`config.mk`:
```
export PLATFORM = asap7
export DESIGN_NAME = udc_sequencer
export DESIGN_NICKNAME = d
export VERILOG_FILES = /design/src/rtl/udc_sequencer.sv
export SDC_FILE = /design/constraint.sdc
export NUM_CORES = 1
export LEC_CHECK = 0
export ABC_AREA = 1
export BUFFER_PORTS_ARGS = -buffer_cell BUFx4_ASAP7_75t_R
export CORE_MARGIN = 1.2
export CORE_UTILIZATION = 45
export CORNER = BC
export CTS_BUF_LIST = BUFx8_ASAP7_75t_R
export CTS_CLUSTER_SIZE = 12
export DETAILED_ROUTE_END_ITERATION = 6
export SLEW_MARGIN = 10
export SYNTH_ARGS = -nofsm -noshare
export SYNTH_HDL_FRONTEND = slang
export SYNTH_SLANG_ARGS = --single-unit
```
`constraint.sdc`:
```
# times in ps, capacitances in fF
create_clock -name clk -period 355 [get_ports clk]
set_input_delay 88.75 -clock clk [delete_from_list [all_inputs] [get_ports clk]]
set_output_delay 88.75 -clock clk [all_outputs]
set_load 0.5 [all_outputs]
```
`src/rtl/udc_sequencer.sv`:
```
// Run/hold sequencer for the lab-board 4-bit up/down counter: button sync/edge detect,
// prescaled step strobes, target stop. Define UDC_AUTO_REVERSE_EN for ping-pong at 0/15.
module udc_sequencer #(
   parameter int TICK_DIV = 4,
   parameter int PW       = 26
) (
   input  logic       clk,
   input  logic       rst,
   input  logic       btn_up,
   input  logic       btn_down,
   input  logic       btn_stop,
   input  logic       btn_clr,
   input  logic [3:0] tgt,
   input  logic       tgt_en,
   input  logic [3:0] cnt_val,
   output logic       cnt_en,
   output logic       cnt_dir,
   output logic       cnt_clr,
   output logic [1:0] st,
   output logic       busy,
   output logic       done
);

   typedef enum logic [1:0] {
      S_IDLE     = 2'b00,
      S_RUN_UP   = 2'b01,
      S_RUN_DOWN = 2'b10,
      S_HOLD     = 2'b11
   } state_t;

   localparam logic [PW-1:0] PSC_MAX = PW'(TICK_DIV - 1);

   logic [3:0]    btn_raw;
   logic [3:0]    s1_q, s2_q, s3_q;
   logic [3:0]    blk_q;
   logic [1:0]    settle_q;
   logic [3:0]    cmd;
   logic          cmd_clr, cmd_stop, cmd_up, cmd_down;

   state_t        st_q;
   logic [PW-1:0] psc_q, psc_d;
   logic          tick;
   logic          running;
   logic          cnt_en_q, cnt_dir_q, cnt_clr_q, done_q;

   assign btn_raw = {btn_clr, btn_stop, btn_up, btn_down};

   // Buttons held through reset are blocked until the synchronized level is seen low,
   // so a press that started before reset never becomes a command afterwards.
   always_ff @(posedge clk) begin
      if (rst) begin
         s1_q     <= '0;
         s2_q     <= '0;
         s3_q     <= '0;
         settle_q <= '0;
         blk_q    <= btn_raw;
      end else begin
         s1_q     <= btn_raw;
         s2_q     <= s1_q;
         s3_q     <= s2_q;
         settle_q <= {settle_q[0], 1'b1};
         if (settle_q[1]) blk_q <= blk_q & s2_q;
      end
   end

   assign cmd      = s2_q & ~s3_q & ~blk_q;
   assign cmd_clr  = cmd[3];
   assign cmd_stop = cmd[2];
   assign cmd_up   = cmd[1];
   assign cmd_down = cmd[0];

   assign running = (st_q == S_RUN_UP) || (st_q == S_RUN_DOWN);
   assign tick    = (psc_q == PSC_MAX);

   always_comb begin
      psc_d = psc_q + PW'(1);
      if (tick) psc_d = '0;
   end

   // Commands take priority over tick processing; a repeated command for the
   // current run direction falls through so the prescaler keeps its phase.
   always_ff @(posedge clk) begin
      if (rst) begin
         st_q      <= S_IDLE;
         psc_q     <= '0;
         cnt_en_q  <= 1'b0;
         cnt_dir_q <= 1'b1;
         cnt_clr_q <= 1'b0;
         done_q    <= 1'b0;
      end else begin
         cnt_en_q  <= 1'b0;
         cnt_clr_q <= 1'b0;
         done_q    <= 1'b0;
         if (cmd_clr) begin
            st_q      <= S_IDLE;
            psc_q     <= '0;
            cnt_clr_q <= 1'b1;
         end else if (cmd_stop && running) begin
            st_q  <= S_HOLD;
            psc_q <= '0;
         end else if (cmd_up && st_q != S_RUN_UP) begin
            st_q  <= S_RUN_UP;
            psc_q <= '0;
         end else if (cmd_down && !cmd_up && st_q != S_RUN_DOWN) begin
            st_q  <= S_RUN_DOWN;
            psc_q <= '0;
         end else if (running) begin
            psc_q <= psc_d;
            if (tick) begin
               if (tgt_en && cnt_val == tgt) begin
                  st_q   <= S_HOLD;
                  done_q <= 1'b1;
               end else begin
                  cnt_en_q <= 1'b1;
`ifdef UDC_AUTO_REVERSE_EN
                  if (st_q == S_RUN_UP && cnt_val == 4'hF) begin
                     st_q      <= S_RUN_DOWN;
                     cnt_dir_q <= 1'b0;
                  end else if (st_q == S_RUN_DOWN && cnt_val == 4'h0) begin
                     st_q      <= S_RUN_UP;
                     cnt_dir_q <= 1'b1;
                  end else begin
                     cnt_dir_q <= (st_q == S_RUN_UP);
                  end
`else
                  cnt_dir_q <= (st_q == S_RUN_UP);
`endif
               end
            end
         end else begin
            psc_q <= '0;
         end
      end
   end

   assign cnt_en  = cnt_en_q;
   assign cnt_dir = cnt_dir_q;
   assign cnt_clr = cnt_clr_q;
   assign done    = done_q;
   assign st      = st_q;
   assign busy    = running;

endmodule

```
==> reports/metrics.json, run 1 <==
{
  "outcome": {"value": "completed"},
  "critical_path.endpoint_type": {"value": "output port"},
  "drv.max_cap_violation_count": {"value": 0},
  "ys_seq_area_share": {"value": 37.7, "unit": "%"},
  "timing.final.crit_period": {"value": 249, "unit": "ps"},
  "timing.final.ws_setup": {"value": 106, "unit": "ps"},
  "antenna_left": {"value": 0},
  "layout-drive-gt1-share": {"value": 27.7, "unit": "%"},
  "timing.fmax": {"value": 4.01, "unit": "GHz"},
  "hold_viol": {"value": 0},
  "setup-violations-final": {"value": 0},
  "layout.cell_area.non_filler": {"value": 43.3, "unit": "µm²"},
  "setup_slack_at_placement": {"value": 77.7, "unit": "ps"},
  "worstSkewPairLatency": {"value": 38, "unit": "ps"},
  "worst-path-max-fanout": {"value": 5},
  "num_rows": {"value": 33},
  "drt_wl_total": {"value": 504, "unit": "µm"},
  "core": {"value": 81.8, "unit": "µm²"},
  "postPlaceCellArea": {"value": 42.2, "unit": "µm²"},
  "cts.root.buffer_cell": {"value": "BUFx8_ASAP7_75t_R"},
  "cts.path.max_buffers": {"value": 2},
  "path_class": {"value": "reg -> out"},
  "power.leakage": {"value": 25.9, "unit": "nW"},
  "power-per-cell-area": {"value": 9120, "unit": "nW/µm²"},
  "drc_errors": {"value": 0},
  "drt-vias-per-instance": {"value": 5.60},
  "tritoncts_clock_tree": {"value": "done"},
  "cts.repair.resized": {"value": 0},
  "htreeDepth": {"value": 2},
  "number_of_global_route_vias_before_repair": {"value": 2072},
  "worst_slew_margin_rel": {"value": 73.3, "unit": "%"},
  "post_synth_inst_count": {"value": 290},
  "syn_nets": {"value": 305},
  "boundaryPins": {"value": 22},
  "yosys.area_share.adder": {"value": 0, "unit": "%"},
  "routed-via-count": {"value": 2127},
  "synthesis.area_per_instance": {"value": 0.133, "unit": "µm²"},
  "path_delay_family": {"value": "flip-flops"},
  "tightest_slew": {"value": 85.5, "unit": "ps"},
  "irDropWorstVdd": {"value": 0.00244, "unit": "V"},
  "startpoint_type": {"value": "flop"},
  "synth_comb_area_leader": {"value": "simple AND/OR/NAND/NOR gates"},
  "avgRoutedWirePerCell": {"value": 1.33, "unit": "µm"},
  "globalRoute.totalOverflow": {"value": 0},
  "mostFrequentLayoutCell": {"value": "DFFHQNx1_ASAP7_75t_R"},
  "dp_hpwl": {"value": 404, "unit": "µm"},
  "design.die.area": {"value": 136, "unit": "µm²"},
  "hold_path_class": {"value": "reg -> reg"},
  "synth_compound_gate_area_share": {"value": 9.12, "unit": "%"},
  "syn_to_final_growth": {"value": 11.9, "unit": "%"},
  "worst_hold_slack": {"value": 33.0, "unit": "ps"},
  "worst-endpoint-arrival": {"value": 160, "unit": "ps"},
  "ys_ff_latch": {"value": 50},
  "timing.critical_path.slowest_cell_delay": {"value": 53, "unit": "ps"},
  "drt_iter0_drc": {"value": 33},
  "synth.lib_cells_used.distinct": {"value": 27},
  "nFillCells": {"value": 455},
  "finClkSkew": {"value": 2.64, "unit": "ps"},
  "drt-pass1-iter-count": {"value": 3},
  "floorplan.initialDensity": {"value": 47.3, "unit": "%"},
  "setup_repair_after_global_routing_missed_its_margin": {"value": "no"},
  "grt_max_degree": {"value": 23},
  "place_congestion": {"value": 0.549},
  "cts_setup_buffers": {"value": 0},
  "chipWidth": {"value": 11.7, "unit": "µm"},
  "num-nets-final": {"value": 328},
  "antenna-diode-count": {"value": 0},
  "synth.cell_area": {"value": 38.7, "unit": "µm²"},
  "drv_slew": {"value": 0},
  "synth_simple_gate_area_share": {"value": 42.7, "unit": "%"},
  "grt_pass1_wl": {"value": 900, "unit": "µm"},
  "timing.critical_path.required": {"value": 266, "unit": "ps"},
  "layout.cells.most_common_list": {"value": "DFFHQNx1_ASAP7_75t_R, NOR2x1_ASAP7_75t_R, INVx1_ASAP7_75t_R"},
  "cts_hold_buf": {"value": 0},
  "io_buffer_count": {"value": 21},
  "floorplan.die.height": {"value": 11.7, "unit": "µm"},
  "grt_util_all_layers": {"value": 4.97, "unit": "%"},
  "clock_sinks": {"value": 50},
  "totalNegativeSetupSlack": {"value": 0, "unit": "ps"},
  "path_cells": {"value": "XNOR2x1 -> INVx1 -> BUFx4"},
  "min_period_over_period": {"value": 70.2, "unit": "%"},
  "worstPathBufferInverterCount": {"value": 2},
  "cts-buffers-inserted": {"value": 5},
  "yosysWarnings": {"value": 1},
  "synth_xor_xnor_area_share": {"value": 3.81, "unit": "%"},
  "cts.clk_slew.worst_paths": {"value": 16, "unit": "ps"},
  "crit_slowest_cell": {"value": "DFFHQNx1_ASAP7_75t_R"}
}
-- cells by family (layout without fill, tap and decap cells) --
group,Yosys count,in the layout
xor+xnor,9,9
compound gates,31,31
flops,50,50
simple gates,151,151
buf+inv,49,73
-- power breakdown --
part	internal, mW	switching, mW	leakage, nW
clock network	0.0694	0.0766	0.940
registers	0.216	0.00368	8.12
logic	0.0141	0.0153	16.8
-- synth_stat cells --
library cell	number	area (µm²)
OR3x1_ASAP7_75t_R	2	0.175
XOR2x1_ASAP7_75t_R	1	0.175
AND3x1_ASAP7_75t_R	7	0.612
AO21x1_ASAP7_75t_R	6	0.525
OR4x1_ASAP7_75t_R	5	0.510
AND3x2_ASAP7_75t_R	3	0.306
NAND2x1_ASAP7_75t_R	37	3.24
NOR2x2_ASAP7_75t_R	7	1.02
NAND3x1_ASAP7_75t_R	9	1.44
OAI21x1_ASAP7_75t_R	11	1.28
BUFx2_ASAP7_75t_R	2	0.146
INVx1_ASAP7_75t_R	39	1.71
INVx2_ASAP7_75t_R	5	0.292
AOI21x1_ASAP7_75t_R	5	0.583
OA21x2_ASAP7_75t_R	4	0.408
XNOR2x1_ASAP7_75t_R	1	0.175
AND3x4_ASAP7_75t_R	13	2.65
BUFx6f_ASAP7_75t_R	3	0.437
NAND2x2_ASAP7_75t_R	8	1.17
OAI22x1_ASAP7_75t_R	5	0.729
DFFHQNx1_ASAP7_75t_R	50	14.6
XNOR2x2_ASAP7_75t_R	2	0.321
OR2x2_ASAP7_75t_R	2	0.175
XOR2x2_ASAP7_75t_R	5	0.802
NOR3x1_ASAP7_75t_R	2	0.321
AND2x2_ASAP7_75t_R	9	0.787
NOR2x1_ASAP7_75t_R	47	4.11
-- metal layers --
metal / vias to the layer above / GRT usage, % / wire length (µm)
M2: 1122 / 12.1 / 243
M5: 0 / 1.40 / 11
M7: - / 0 / 0
M4: 13 / 1.53 / 22
M6: 0 / 0 / 0
M3: 47 / 9.18 / 226
M1: 945 / - / -
-- through the flow --
step | util [%] | power, mW | instances
global placement | 51.6 | 0.256 | 372
CTS | 52.9 | 0.398 | 380
global route | 52.9 | 0.406 | 380
detailed placement | 51.6 | 0.256 | 372
floorplan | - | 0.249 | 290
finish | 52.9 | 0.395 | 380
-- cell type report --
cell class / count / area (µm²) / area share [%]
well taps: 66 / 1.92 / 4.45
clock inverters: 3 / 0.248 / 0.573
clock buffers: 5 / 0.875 / 2.02
flip-flops and latches: 50 / 14.6 / 33.7
multi-input cells: 191 / 21.5 / 49.7
repair buffers: 21 / 2.14 / 4.95
inverters: 44 / 2.00 / 4.61
-- path summary, 6_finish.rpt --
kind | from | end | slack, ps | cells past startpoint
setup / recovery | st[0] | busy | 106 | 3
hold reg to reg | s1_q[1] | s2_q[1] | 33 | 1
setup reg to reg | psc_q[17] | psc_q[18] | 124 | 9
hold / removal | s1_q[1] | s2_q[1] | 33 | 1
-- state kept, by name, summed over array words and instances (netlist names) --
name	count
s1_q	4
cnt_clr	1
st	2
cnt_en	1
s2_q	4
done	1
psc_q	26
s3_q	4
cnt_dir	1
blk_q	4
settle_q	2
No activity file was read; power rests on OpenSTA's default activity.
==> inputs of run 2 (changes only) <==
--- a/config.mk
+++ b/config.mk
@@ -5,7 +5,7 @@
 export SDC_FILE = /design/constraint.sdc
 export NUM_CORES = 1
 export LEC_CHECK = 0
-export ABC_AREA = 1
+export ABC_AREA = 0
 export BUFFER_PORTS_ARGS = -buffer_cell BUFx4_ASAP7_75t_R
 export CORE_MARGIN = 1.2
 export CORE_UTILIZATION = 45
==> constraint.sdc (replaced) <==
# times in ps, capacitances in fF
create_clock -name clk -period 255 [get_ports clk]
set_input_delay 63.75 -clock clk [delete_from_list [all_inputs] [get_ports clk]]
set_output_delay 63.75 -clock clk [all_outputs]
set_load 0.5 [all_outputs]
==> reports/metrics.json, run 2 <==
{
  "clock_power_share": {"value": 35.9, "unit": "%", "change": "-1.1 points"},
  "drt_iter0_drc": {"value": 81, "change": "+150%"},
  "most_common_library_cells_after_synthesis": {"value": "DFFHQNx1_ASAP7_75t_R, INVx1_ASAP7_75t_R, AND3x1_ASAP7_75t_R, AND2x2_ASAP7_75t_R"},
  "mostFrequentLayoutCell": {"value": "DFFHQNx1_ASAP7_75t_R"},
  "timing.final.crit_period": {"value": 228, "unit": "ps"},
  "setup_repair_after_global_routing_missed_its_margin": {"value": "no"},
  "grt_pass1_wl": {"value": 840, "unit": "µm", "change": "-6.7%"},
  "cts.path.max_buffers": {"value": 2, "change": "unchanged"},
  "design.die.area": {"value": 119, "unit": "µm²", "change": "-12%"},
  "num_rows": {"value": 31, "change": "-6.1%"},
  "floorplan.initialDensity": {"value": 46.1, "unit": "%", "change": "-1.2 points"},
  "synth.cell_area": {"value": 32.7, "unit": "µm²", "change": "-15%"},
  "fin_total_pwr": {"value": 0.537, "unit": "mW", "change": "+36%"},
  "antenna-diode-count": {"value": 0, "change": "unchanged"},
  "hold_path_class": {"value": "reg -> reg"},
  "startpoint_type": {"value": "flop"},
  "drt-pass1-iter-count": {"value": 2, "change": "-1"},
  "routed-via-count": {"value": 1978, "change": "-7.0%"},
  "grt_use_m3": {"value": 9.47, "unit": "%", "change": "+0.29 points"},
  "drv_slew": {"value": 0, "change": "unchanged"},
  "layout.cells.most_common_list": {"value": "DFFHQNx1_ASAP7_75t_R, INVx1_ASAP7_75t_R, BUFx4_ASAP7_75t_R"},
  "cts.root.buffer_cell": {"value": "BUFx8_ASAP7_75t_R"},
  "worst_slew_margin_rel": {"value": 84.3, "unit": "%", "change": "+11 points"},
  "share_of_the_synthesized_area_in_the_top_cell_type": {"value": 44.6, "unit": "%", "change": "+6.9 points"},
  "post_synth_inst_count": {"value": 232, "change": "-20%"},
  "power-per-cell-area": {"value": 14400, "unit": "nW/µm²", "change": "+58%"},
  "cts_hold_buf": {"value": 0, "change": "unchanged"},
  "min_period_over_period": {"value": 89.5, "unit": "%"},
  "worstSkewPairLatency": {"value": 38, "unit": "ps", "change": "about the same"},
  "syn_to_final_growth": {"value": 13.8, "unit": "%"},
  "synthesis.area_per_instance": {"value": 0.141, "unit": "µm²", "change": "+5.6%"},
  "cts.repair.resized": {"value": 0, "change": "unchanged"},
  "htreeDepth": {"value": 2, "change": "unchanged"},
  "synthArstFlopShare": {"value": 0, "unit": "%", "change": "unchanged"},
  "tightest_slew": {"value": 50.2, "unit": "ps", "change": "-35.2 ps"},
  "antenna_left": {"value": 0, "change": "unchanged"},
  "grt_peak_use_layer": {"value": "M2"},
  "max_flop_register": {"value": "psc_q"},
  "outcome": {"value": "completed"},
  "min_delay_path_depth": {"value": 1, "change": "unchanged"},
  "flip_flop_count_of_the_largest_register_all_copies_and_words_added": {"value": 26, "change": "unchanged"},
  "use_m4": {"value": 2.41, "unit": "%", "change": "+0.88 points"},
  "chipWidth": {"value": 10.9, "unit": "µm", "change": "-6.4%"},
  "dp_hpwl": {"value": 357, "unit": "µm", "change": "-11%"},
  "irDropWorstVdd": {"value": 0.00414, "unit": "V", "change": "+69%"},
  "intPower": {"value": 0.417, "unit": "mW", "change": "+39%"},
  "power.share.combinational": {"value": 7.3, "unit": "%", "change": "about the same"},
  "nFillCells": {"value": 361, "change": "-21%"},
  "io_buffer_count": {"value": 21, "change": "unchanged"},
  "totalNegativeSetupSlack": {"value": 0, "unit": "ps", "change": "unchanged"},
  "ys_seq_area_share": {"value": 44.6, "unit": "%", "change": "+6.9 points"},
  "layout-drive-gt1-share": {"value": 37.0, "unit": "%", "change": "+9.3 points"},
  "ys.flop_type": {"value": "DFFHQNx1_ASAP7_75t_R"},
  "cts.clk_slew.worst_paths": {"value": 14, "unit": "ps", "change": "-2 ps"},
  "timing.fmax": {"value": 4.38, "unit": "GHz"},
  "synth.lib_cells_used.distinct": {"value": 35, "change": "+30%"},
  "drc_errors": {"value": 0, "change": "unchanged"},
  "avgRoutedWirePerCell": {"value": 1.54, "unit": "µm", "change": "+16%"},
  "grt_util_all_layers": {"value": 5.33, "unit": "%", "change": "+0.37 points"},
  "clock_sinks": {"value": 50, "change": "unchanged"},
  "power.leakage": {"value": 23.4, "unit": "nW", "change": "-9.6%"},
  "ys_ff_latch": {"value": 50, "change": "unchanged"},
  "hold_viol": {"value": 0, "change": "unchanged"},
  "core": {"value": 71.0, "unit": "µm²", "change": "-13%"},
  "worst-endpoint-arrival": {"value": 258, "unit": "ps", "change": "+98 ps"},
  "drv.max_cap_violation_count": {"value": 0, "change": "unchanged"},
  "p_switching": {"value": 0.120, "unit": "mW", "change": "+26%"},
  "boundaryPins": {"value": 22, "change": "unchanged"},
  "netlist_top_cells_area": {"value": "DFFHQNx1_ASAP7_75t_R, AND3x1_ASAP7_75t_R, OAI21x1_ASAP7_75t_R"},
  "synth_area_leader_cell": {"value": "DFFHQNx1_ASAP7_75t_R"},
  "grt_max_degree": {"value": 27, "change": "+17%"},
  "num-nets-final": {"value": 271, "change": "-17%"},
  "setup-violations-final": {"value": 0, "change": "unchanged"},
  "critical_path.endpoint_type": {"value": "flop"},
  "m2Wirelength": {"value": 230, "unit": "µm", "change": "-5.3%"},
  "drt_wl_total": {"value": 491, "unit": "µm", "change": "-2.6%"},
  "place_congestion": {"value": 0.544, "change": "-0.87%"},
  "r2r_cells": {"value": 5, "change": "-4"},
  "power.sequential.fraction": {"value": 56.7, "unit": "%", "change": "+1.1 points"},
  "synthMostInstantiatedCell": {"value": "DFFHQNx1_ASAP7_75t_R"},
  "m4_wirelength": {"value": 33, "unit": "µm", "change": "+50%"},
  "path_class": {"value": "reg -> reg"},
  "worst-path-max-fanout": {"value": 13, "change": "+8"},
  "wire_length_on_m3": {"value": 216, "unit": "µm", "change": "-4.4%"},
  "globalRoute.totalOverflow": {"value": 0, "change": "unchanged"},
  "tritoncts_clock_tree": {"value": "done"},
  "number_of_global_route_vias_before_repair": {"value": 1871, "change": "-9.7%"},
  "floorplan.die.height": {"value": 10.9, "unit": "µm", "change": "-6.4%"},
  "use_m2": {"value": 12.8, "unit": "%", "change": "+0.65 points"},
  "syn_nets": {"value": 247, "change": "-19%"},
  "yosysWarnings": {"value": 1, "change": "unchanged"},
  "drt-vias-per-instance": {"value": 6.20, "change": "+11%"},
  "cts-buffers-inserted": {"value": 5, "change": "unchanged"},
  "finClkSkew": {"value": 3.31, "unit": "ps", "change": "+0.667 ps"},
  "power.switching_fraction": {"value": 22.4, "unit": "%", "change": "-1.8 points"},
  "timing.critical_path.required": {"value": 285, "unit": "ps", "change": "+18 ps"},
  "cts_setup_buffers": {"value": 0, "change": "unchanged"}
}
-- run 2: cell count changes in the layout (fill, tap and decap cells not counted), moves of 9 or more --
cell and delta:
AND3x1_ASAP7_75t_R +13, NAND2x1_ASAP7_75t_R -24, OA211x2_ASAP7_75t_R +12, NAND3x1_ASAP7_75t_R -9, AND3x4_ASAP7_75t_R -13, AND4x1_ASAP7_75t_R +9, INVx1_ASAP7_75t_R -16, NOR2x1_ASAP7_75t_R -34
-- run 2: final timing paths --
| path | start | end | slack (ps) |
|---|---|---|---|
| worst max register to register | psc_q[2] | psc_q[21] | 27 |
| worst min register to register | s1_q[1] | s2_q[1] | 33 |
| worst max-delay path | psc_q[2] | psc_q[21] | 27 |
| worst min-delay path | s1_q[1] | s2_q[1] | 33 |
-- run 2: cell families after synthesis --
kind of cell,Yosys count,share of synthesized area [%]
and+or+nand+nor,101,29.0
DFF,50,44.6
AOI/OAI and AO/OA,42,16.5
buffers and inverters,30,5.40
xor gates and xnor gates,9,4.42
-- run 2: worst max-delay path, stage by stage, from the launching register on --
cell and delay [ps]:
DFFHQNx1_ASAP7_75t_R 46, OR5x1_ASAP7_75t_R 46, OR3x1_ASAP7_75t_R 42, OR3x2_ASAP7_75t_R 48, OAI21x1_ASAP7_75t_R 14, OA211x2_ASAP7_75t_R 21
-- run 2: power groups by stage --
stage	clock network (mW)	logic (mW)	registers, mW
floorplan	0	0.0279	0.314
global placement	0	0.0394	0.315
detailed placement	0	0.0394	0.315
CTS	0.197	0.0396	0.305
global route	0.204	0.0412	0.305
finish	0.193	0.0393	0.305
-- run 2: area by class of cell --
cell class,count,area (µm²),area share (%)
clock buffers,5,0.875,2.35
clock inverters,3,0.190,0.509
inverters,23,1.01,2.70
multi-input cells,152,16.3,43.9
flip-flops and latches,50,14.6,39.2
well taps,62,1.81,4.86
repair buffers,24,2.41,6.47
-- run 2: stage by stage --
stage	hold WS, ps	instance area [µm²]	worst slack (ps)	cells	utilization (%)
global placement	33.0	36.1	26.8	311	50.9
global route	33.5	37.2	21.6	319	52.4
finish	32.7	37.2	26.7	319	52.4
detailed placement	33.3	36.1	25.0	311	50.9
floorplan	32.8	32.7	31.8	232	-
CTS	33.4	37.2	28.6	319	52.4
-- run 2: layer usage --
metal	vias to the layer above	share of wire [%]
M1	854	-
M2	1046	47
M3	66	44
M4	12	6.7
M5	0	2.2
M6	0	0
M7	-	0
==> inputs of run 3 (changes only) <==
--- a/config.mk
+++ b/config.mk
@@ -11,6 +11,7 @@
 export CORE_UTILIZATION = 45
 export CORNER = BC
 export CTS_BUF_LIST = BUFx8_ASAP7_75t_R
+export CTS_CLUSTER_DIAMETER = 15
 export CTS_CLUSTER_SIZE = 12
 export DETAILED_ROUTE_END_ITERATION = 6
 export SLEW_MARGIN = 10
==> constraint.sdc (replaced) <==
# times in ps, capacitances in fF
create_clock -name clk -period 230 [get_ports clk]
set_input_delay 57.5 -clock clk [delete_from_list [all_inputs] [get_ports clk]]
set_output_delay 57.5 -clock clk [all_outputs]
set_load 0.5 [all_outputs]
==> reports/metrics.json, run 3 (same netlist as run 2, synthesis figures left out) <==
{
  "power-per-cell-area": {"value": 16300, "unit": "nW/µm²", "change": "+13%"},
  "drv_slew": {"value": 0, "change": "unchanged"},
  "worstPathBufferInverterCount": {"value": 1, "change": "+1"},
  "antenna_left": {"value": 0, "change": "unchanged"},
  "dp_hpwl": {"value": 352, "unit": "µm", "change": "-1.6%"},
  "worst_slew_margin_rel": {"value": 86.6, "unit": "%", "change": "+2.3 points"},
  "irDropWorstVdd": {"value": 0.00385, "unit": "V", "change": "-6.9%"},
  "number_of_global_route_vias_before_repair": {"value": 1914, "change": "+2.3%"},
  "num_rows": {"value": 31, "change": "unchanged"},
  "regToRegStartpoint": {"value": "psc_q[2]"},
  "tightest_slew": {"value": 43.0, "unit": "ps", "change": "-7.25 ps"},
  "grt_max_degree": {"value": 27, "change": "unchanged"},
  "setup.worst_path.end": {"value": "psc_q[13]"},
  "drt-pass1-iter-count": {"value": 2, "change": "unchanged"},
  "path_delay_family": {"value": "simple AND/OR/NAND/NOR gates"},
  "totalNegativeSetupSlack": {"value": 0, "unit": "ps", "change": "unchanged"},
  "postPlaceCellArea": {"value": 36.6, "unit": "µm²", "change": "+1.4%"},
  "startpoint_type": {"value": "flop"},
  "layout-drive-gt1-share": {"value": 38.2, "unit": "%", "change": "+1.2 points"},
  "globalRoute.totalOverflow": {"value": 0, "change": "unchanged"},
  "path_cells": {"value": "OR5x1 -> BUFx3 -> OR4x2 -> OR2x2 -> XOR2x2 -> AND2x2"},
  "worst-endpoint-arrival": {"value": 238, "unit": "ps", "change": "-20 ps"},
  "timing.critical_path.required": {"value": 260, "unit": "ps", "change": "-25 ps"},
  "cts.path.max_buffers": {"value": 2, "change": "unchanged"},
  "worstSkewPairLatency": {"value": 37, "unit": "ps", "change": "about the same"},
  "routed-via-count": {"value": 2030, "change": "+2.6%"},
  "cts_hold_buf": {"value": 0, "change": "unchanged"},
  "reg_to_reg_slack_setup": {"value": 22, "unit": "ps", "change": "-5 ps"},
  "r2r_cells": {"value": 6, "change": "+1"},
  "drt-vias-per-instance": {"value": 6.27, "change": "+1.0%"},
  "antenna-diode-count": {"value": 0, "change": "unchanged"},
  "avgRoutedWirePerCell": {"value": 1.47, "unit": "µm", "change": "-4.4%"},
  "design.die.area": {"value": 119, "unit": "µm²", "change": "unchanged"},
  "setup_repair_after_global_routing_missed_its_margin": {"value": "no"},
  "min_period_over_period": {"value": 90.4, "unit": "%", "change": "+0.91 points"},
  "nFillCells": {"value": 385, "change": "+6.6%"},
  "cts.repair.resized": {"value": 0, "change": "unchanged"},
  "layout.cell_area.non_filler": {"value": 37.8, "unit": "µm²", "change": "+1.7%"},
  "drv.max_cap_violation_count": {"value": 0, "change": "unchanged"},
  "boundaryPins": {"value": 22, "change": "unchanged"},
  "holdCritStartpoint": {"value": "s1_q[2]"},
  "max_flop_register": {"value": "psc_q"},
  "grt_pass1_wl": {"value": 828, "unit": "µm", "change": "-1.4%"},
  "floorplan.die.height": {"value": 10.9, "unit": "µm", "change": "unchanged"},
  "floorplan.initialDensity": {"value": 46.1, "unit": "%", "change": "unchanged"},
  "critical_path.endpoint_type": {"value": "flop"},
  "worst-path-max-fanout": {"value": 5, "change": "-8"},
  "power.leakage": {"value": 24.4, "unit": "nW", "change": "+4.4%"},
  "core": {"value": 71.0, "unit": "µm²", "change": "unchanged"},
  "worstSetupPathDepth": {"value": 6, "change": "+1"},
  "worst_r2r_endpoint": {"value": "psc_q[13]"},
  "finClkSkew": {"value": 1.92, "unit": "ps", "change": "-1.39 ps"},
  "chipWidth": {"value": 10.9, "unit": "µm", "change": "unchanged"},
  "cts.root.buffer_cell": {"value": "BUFx8_ASAP7_75t_R"},
  "grt_util_all_layers": {"value": 5.15, "unit": "%", "change": "-0.19 points"},
  "flip_flop_count_of_the_largest_register_all_copies_and_words_added": {"value": 26, "change": "unchanged"},
  "path_class": {"value": "reg -> reg"},
  "clock_sinks": {"value": 50, "change": "unchanged"},
  "outcome": {"value": "completed"},
  "drc_errors": {"value": 0, "change": "unchanged"},
  "syn_to_final_growth": {"value": 15.7, "unit": "%"},
  "cts_setup_buffers": {"value": 0, "change": "unchanged"},
  "hold_path_class": {"value": "reg -> reg"},
  "timing.fmax": {"value": 4.81, "unit": "GHz", "change": "+9.8%"},
  "cts.clk_slew.worst_paths": {"value": 14, "unit": "ps", "change": "about the same"},
  "worst_setup_path_startpoint": {"value": "psc_q[2]"},
  "drt_wl_total": {"value": 477, "unit": "µm", "change": "-2.9%"},
  "timing.final.crit_period": {"value": 208, "unit": "ps", "change": "-20.3 ps"},
  "crit_slowest_cell": {"value": "DFFHQNx1_ASAP7_75t_R"},
  "layout.cells.most_common_list": {"value": "DFFHQNx1_ASAP7_75t_R, INVx1_ASAP7_75t_R, BUFx4_ASAP7_75t_R"},
  "timing.critical_path.slowest_cell_delay": {"value": 46, "unit": "ps", "change": "-2 ps"},
  "drt_iter0_drc": {"value": 63, "change": "-22%"},
  "num-nets-final": {"value": 276, "change": "+1.8%"},
  "setup-violations-final": {"value": 0, "change": "unchanged"},
  "mostFrequentLayoutCell": {"value": "DFFHQNx1_ASAP7_75t_R"},
  "hold_viol": {"value": 0, "change": "unchanged"},
  "place_congestion": {"value": 0.549, "change": "+0.85%"},
  "io_buffer_count": {"value": 21, "change": "unchanged"},
  "cts-buffers-inserted": {"value": 5, "change": "unchanged"},
  "htreeDepth": {"value": 2, "change": "unchanged"},
  "tritoncts_clock_tree": {"value": "done"}
}
run 3: changes by cell type in the layout (fill, tap and decap cells not counted), sizes merged:
cell | previous run | this run
BUF | 29 | 35
INV | 26 | 25
run 3: where the power goes:
part	internal [mW]	switching, mW	total [mW]
logic	0.0251	0.0189	0.0440
clock network	0.123	0.111	0.234
registers	0.333	0.00468	0.338
run 3: final cells by class:
cell class,count,area (µm²),share of cell area (%)
multi-input combinational,152,16.3,43.2
sequential,50,14.6,38.5
timing repair buffer,29,2.90,7.67
tap,62,1.81,4.78
clock buffer,6,1.05,2.77
inverter,23,1.01,2.66
clock inverter,2,0.146,0.385
run 3: worst min-delay path by stage:
stage                   to  slack (ps)  depth (start not counted)
2_1_floorplan      s2_q[0]          33                          1
3_3_place_gp       s2_q[0]          33                          1
3_5_place_dp   settle_q[1]          33                          1
4_1_cts        settle_q[1]          33                          1
5_1_grt            s2_q[2]          34                          1
6_report           s2_q[2]          33                          1
run 3: worst reg2reg max path, stage by stage, from the launching register on:
cell and delay (ps):
DFFHQNx1_ASAP7_75t_R 46, OR5x1_ASAP7_75t_R 38, BUFx3_ASAP7_75t_R 18, OR4x2_ASAP7_75t_R 38, OR2x2_ASAP7_75t_R 23, XOR2x2_ASAP7_75t_R 25
AND2x2_ASAP7_75t_R 14
run 3: stage by stage:
stage,setup slack [ps],utilization [%],cells,hold WS [ps],power (mW)
floorplan,6.78,-,232,32.8,0.379
global placement,19.6,51.6,316,33.0,0.393
detailed placement,18.2,51.6,316,33.1,0.393
CTS,22.6,53.3,324,33.4,0.620
global route,17.3,53.3,324,34.0,0.630
finish,22.0,53.3,324,33.2,0.616
run 3: layer usage:
layer / track usage [%] / up-vias / wire length, µm
M1: - / 864 / -
M7: 0 / - / 0
M5: 1.64 / 0 / 10
M6: 0 / 0 / 0
M4: 1.79 / 13 / 23
M2: 12.6 / 1103 / 234
M3: 9.22 / 50 / 208
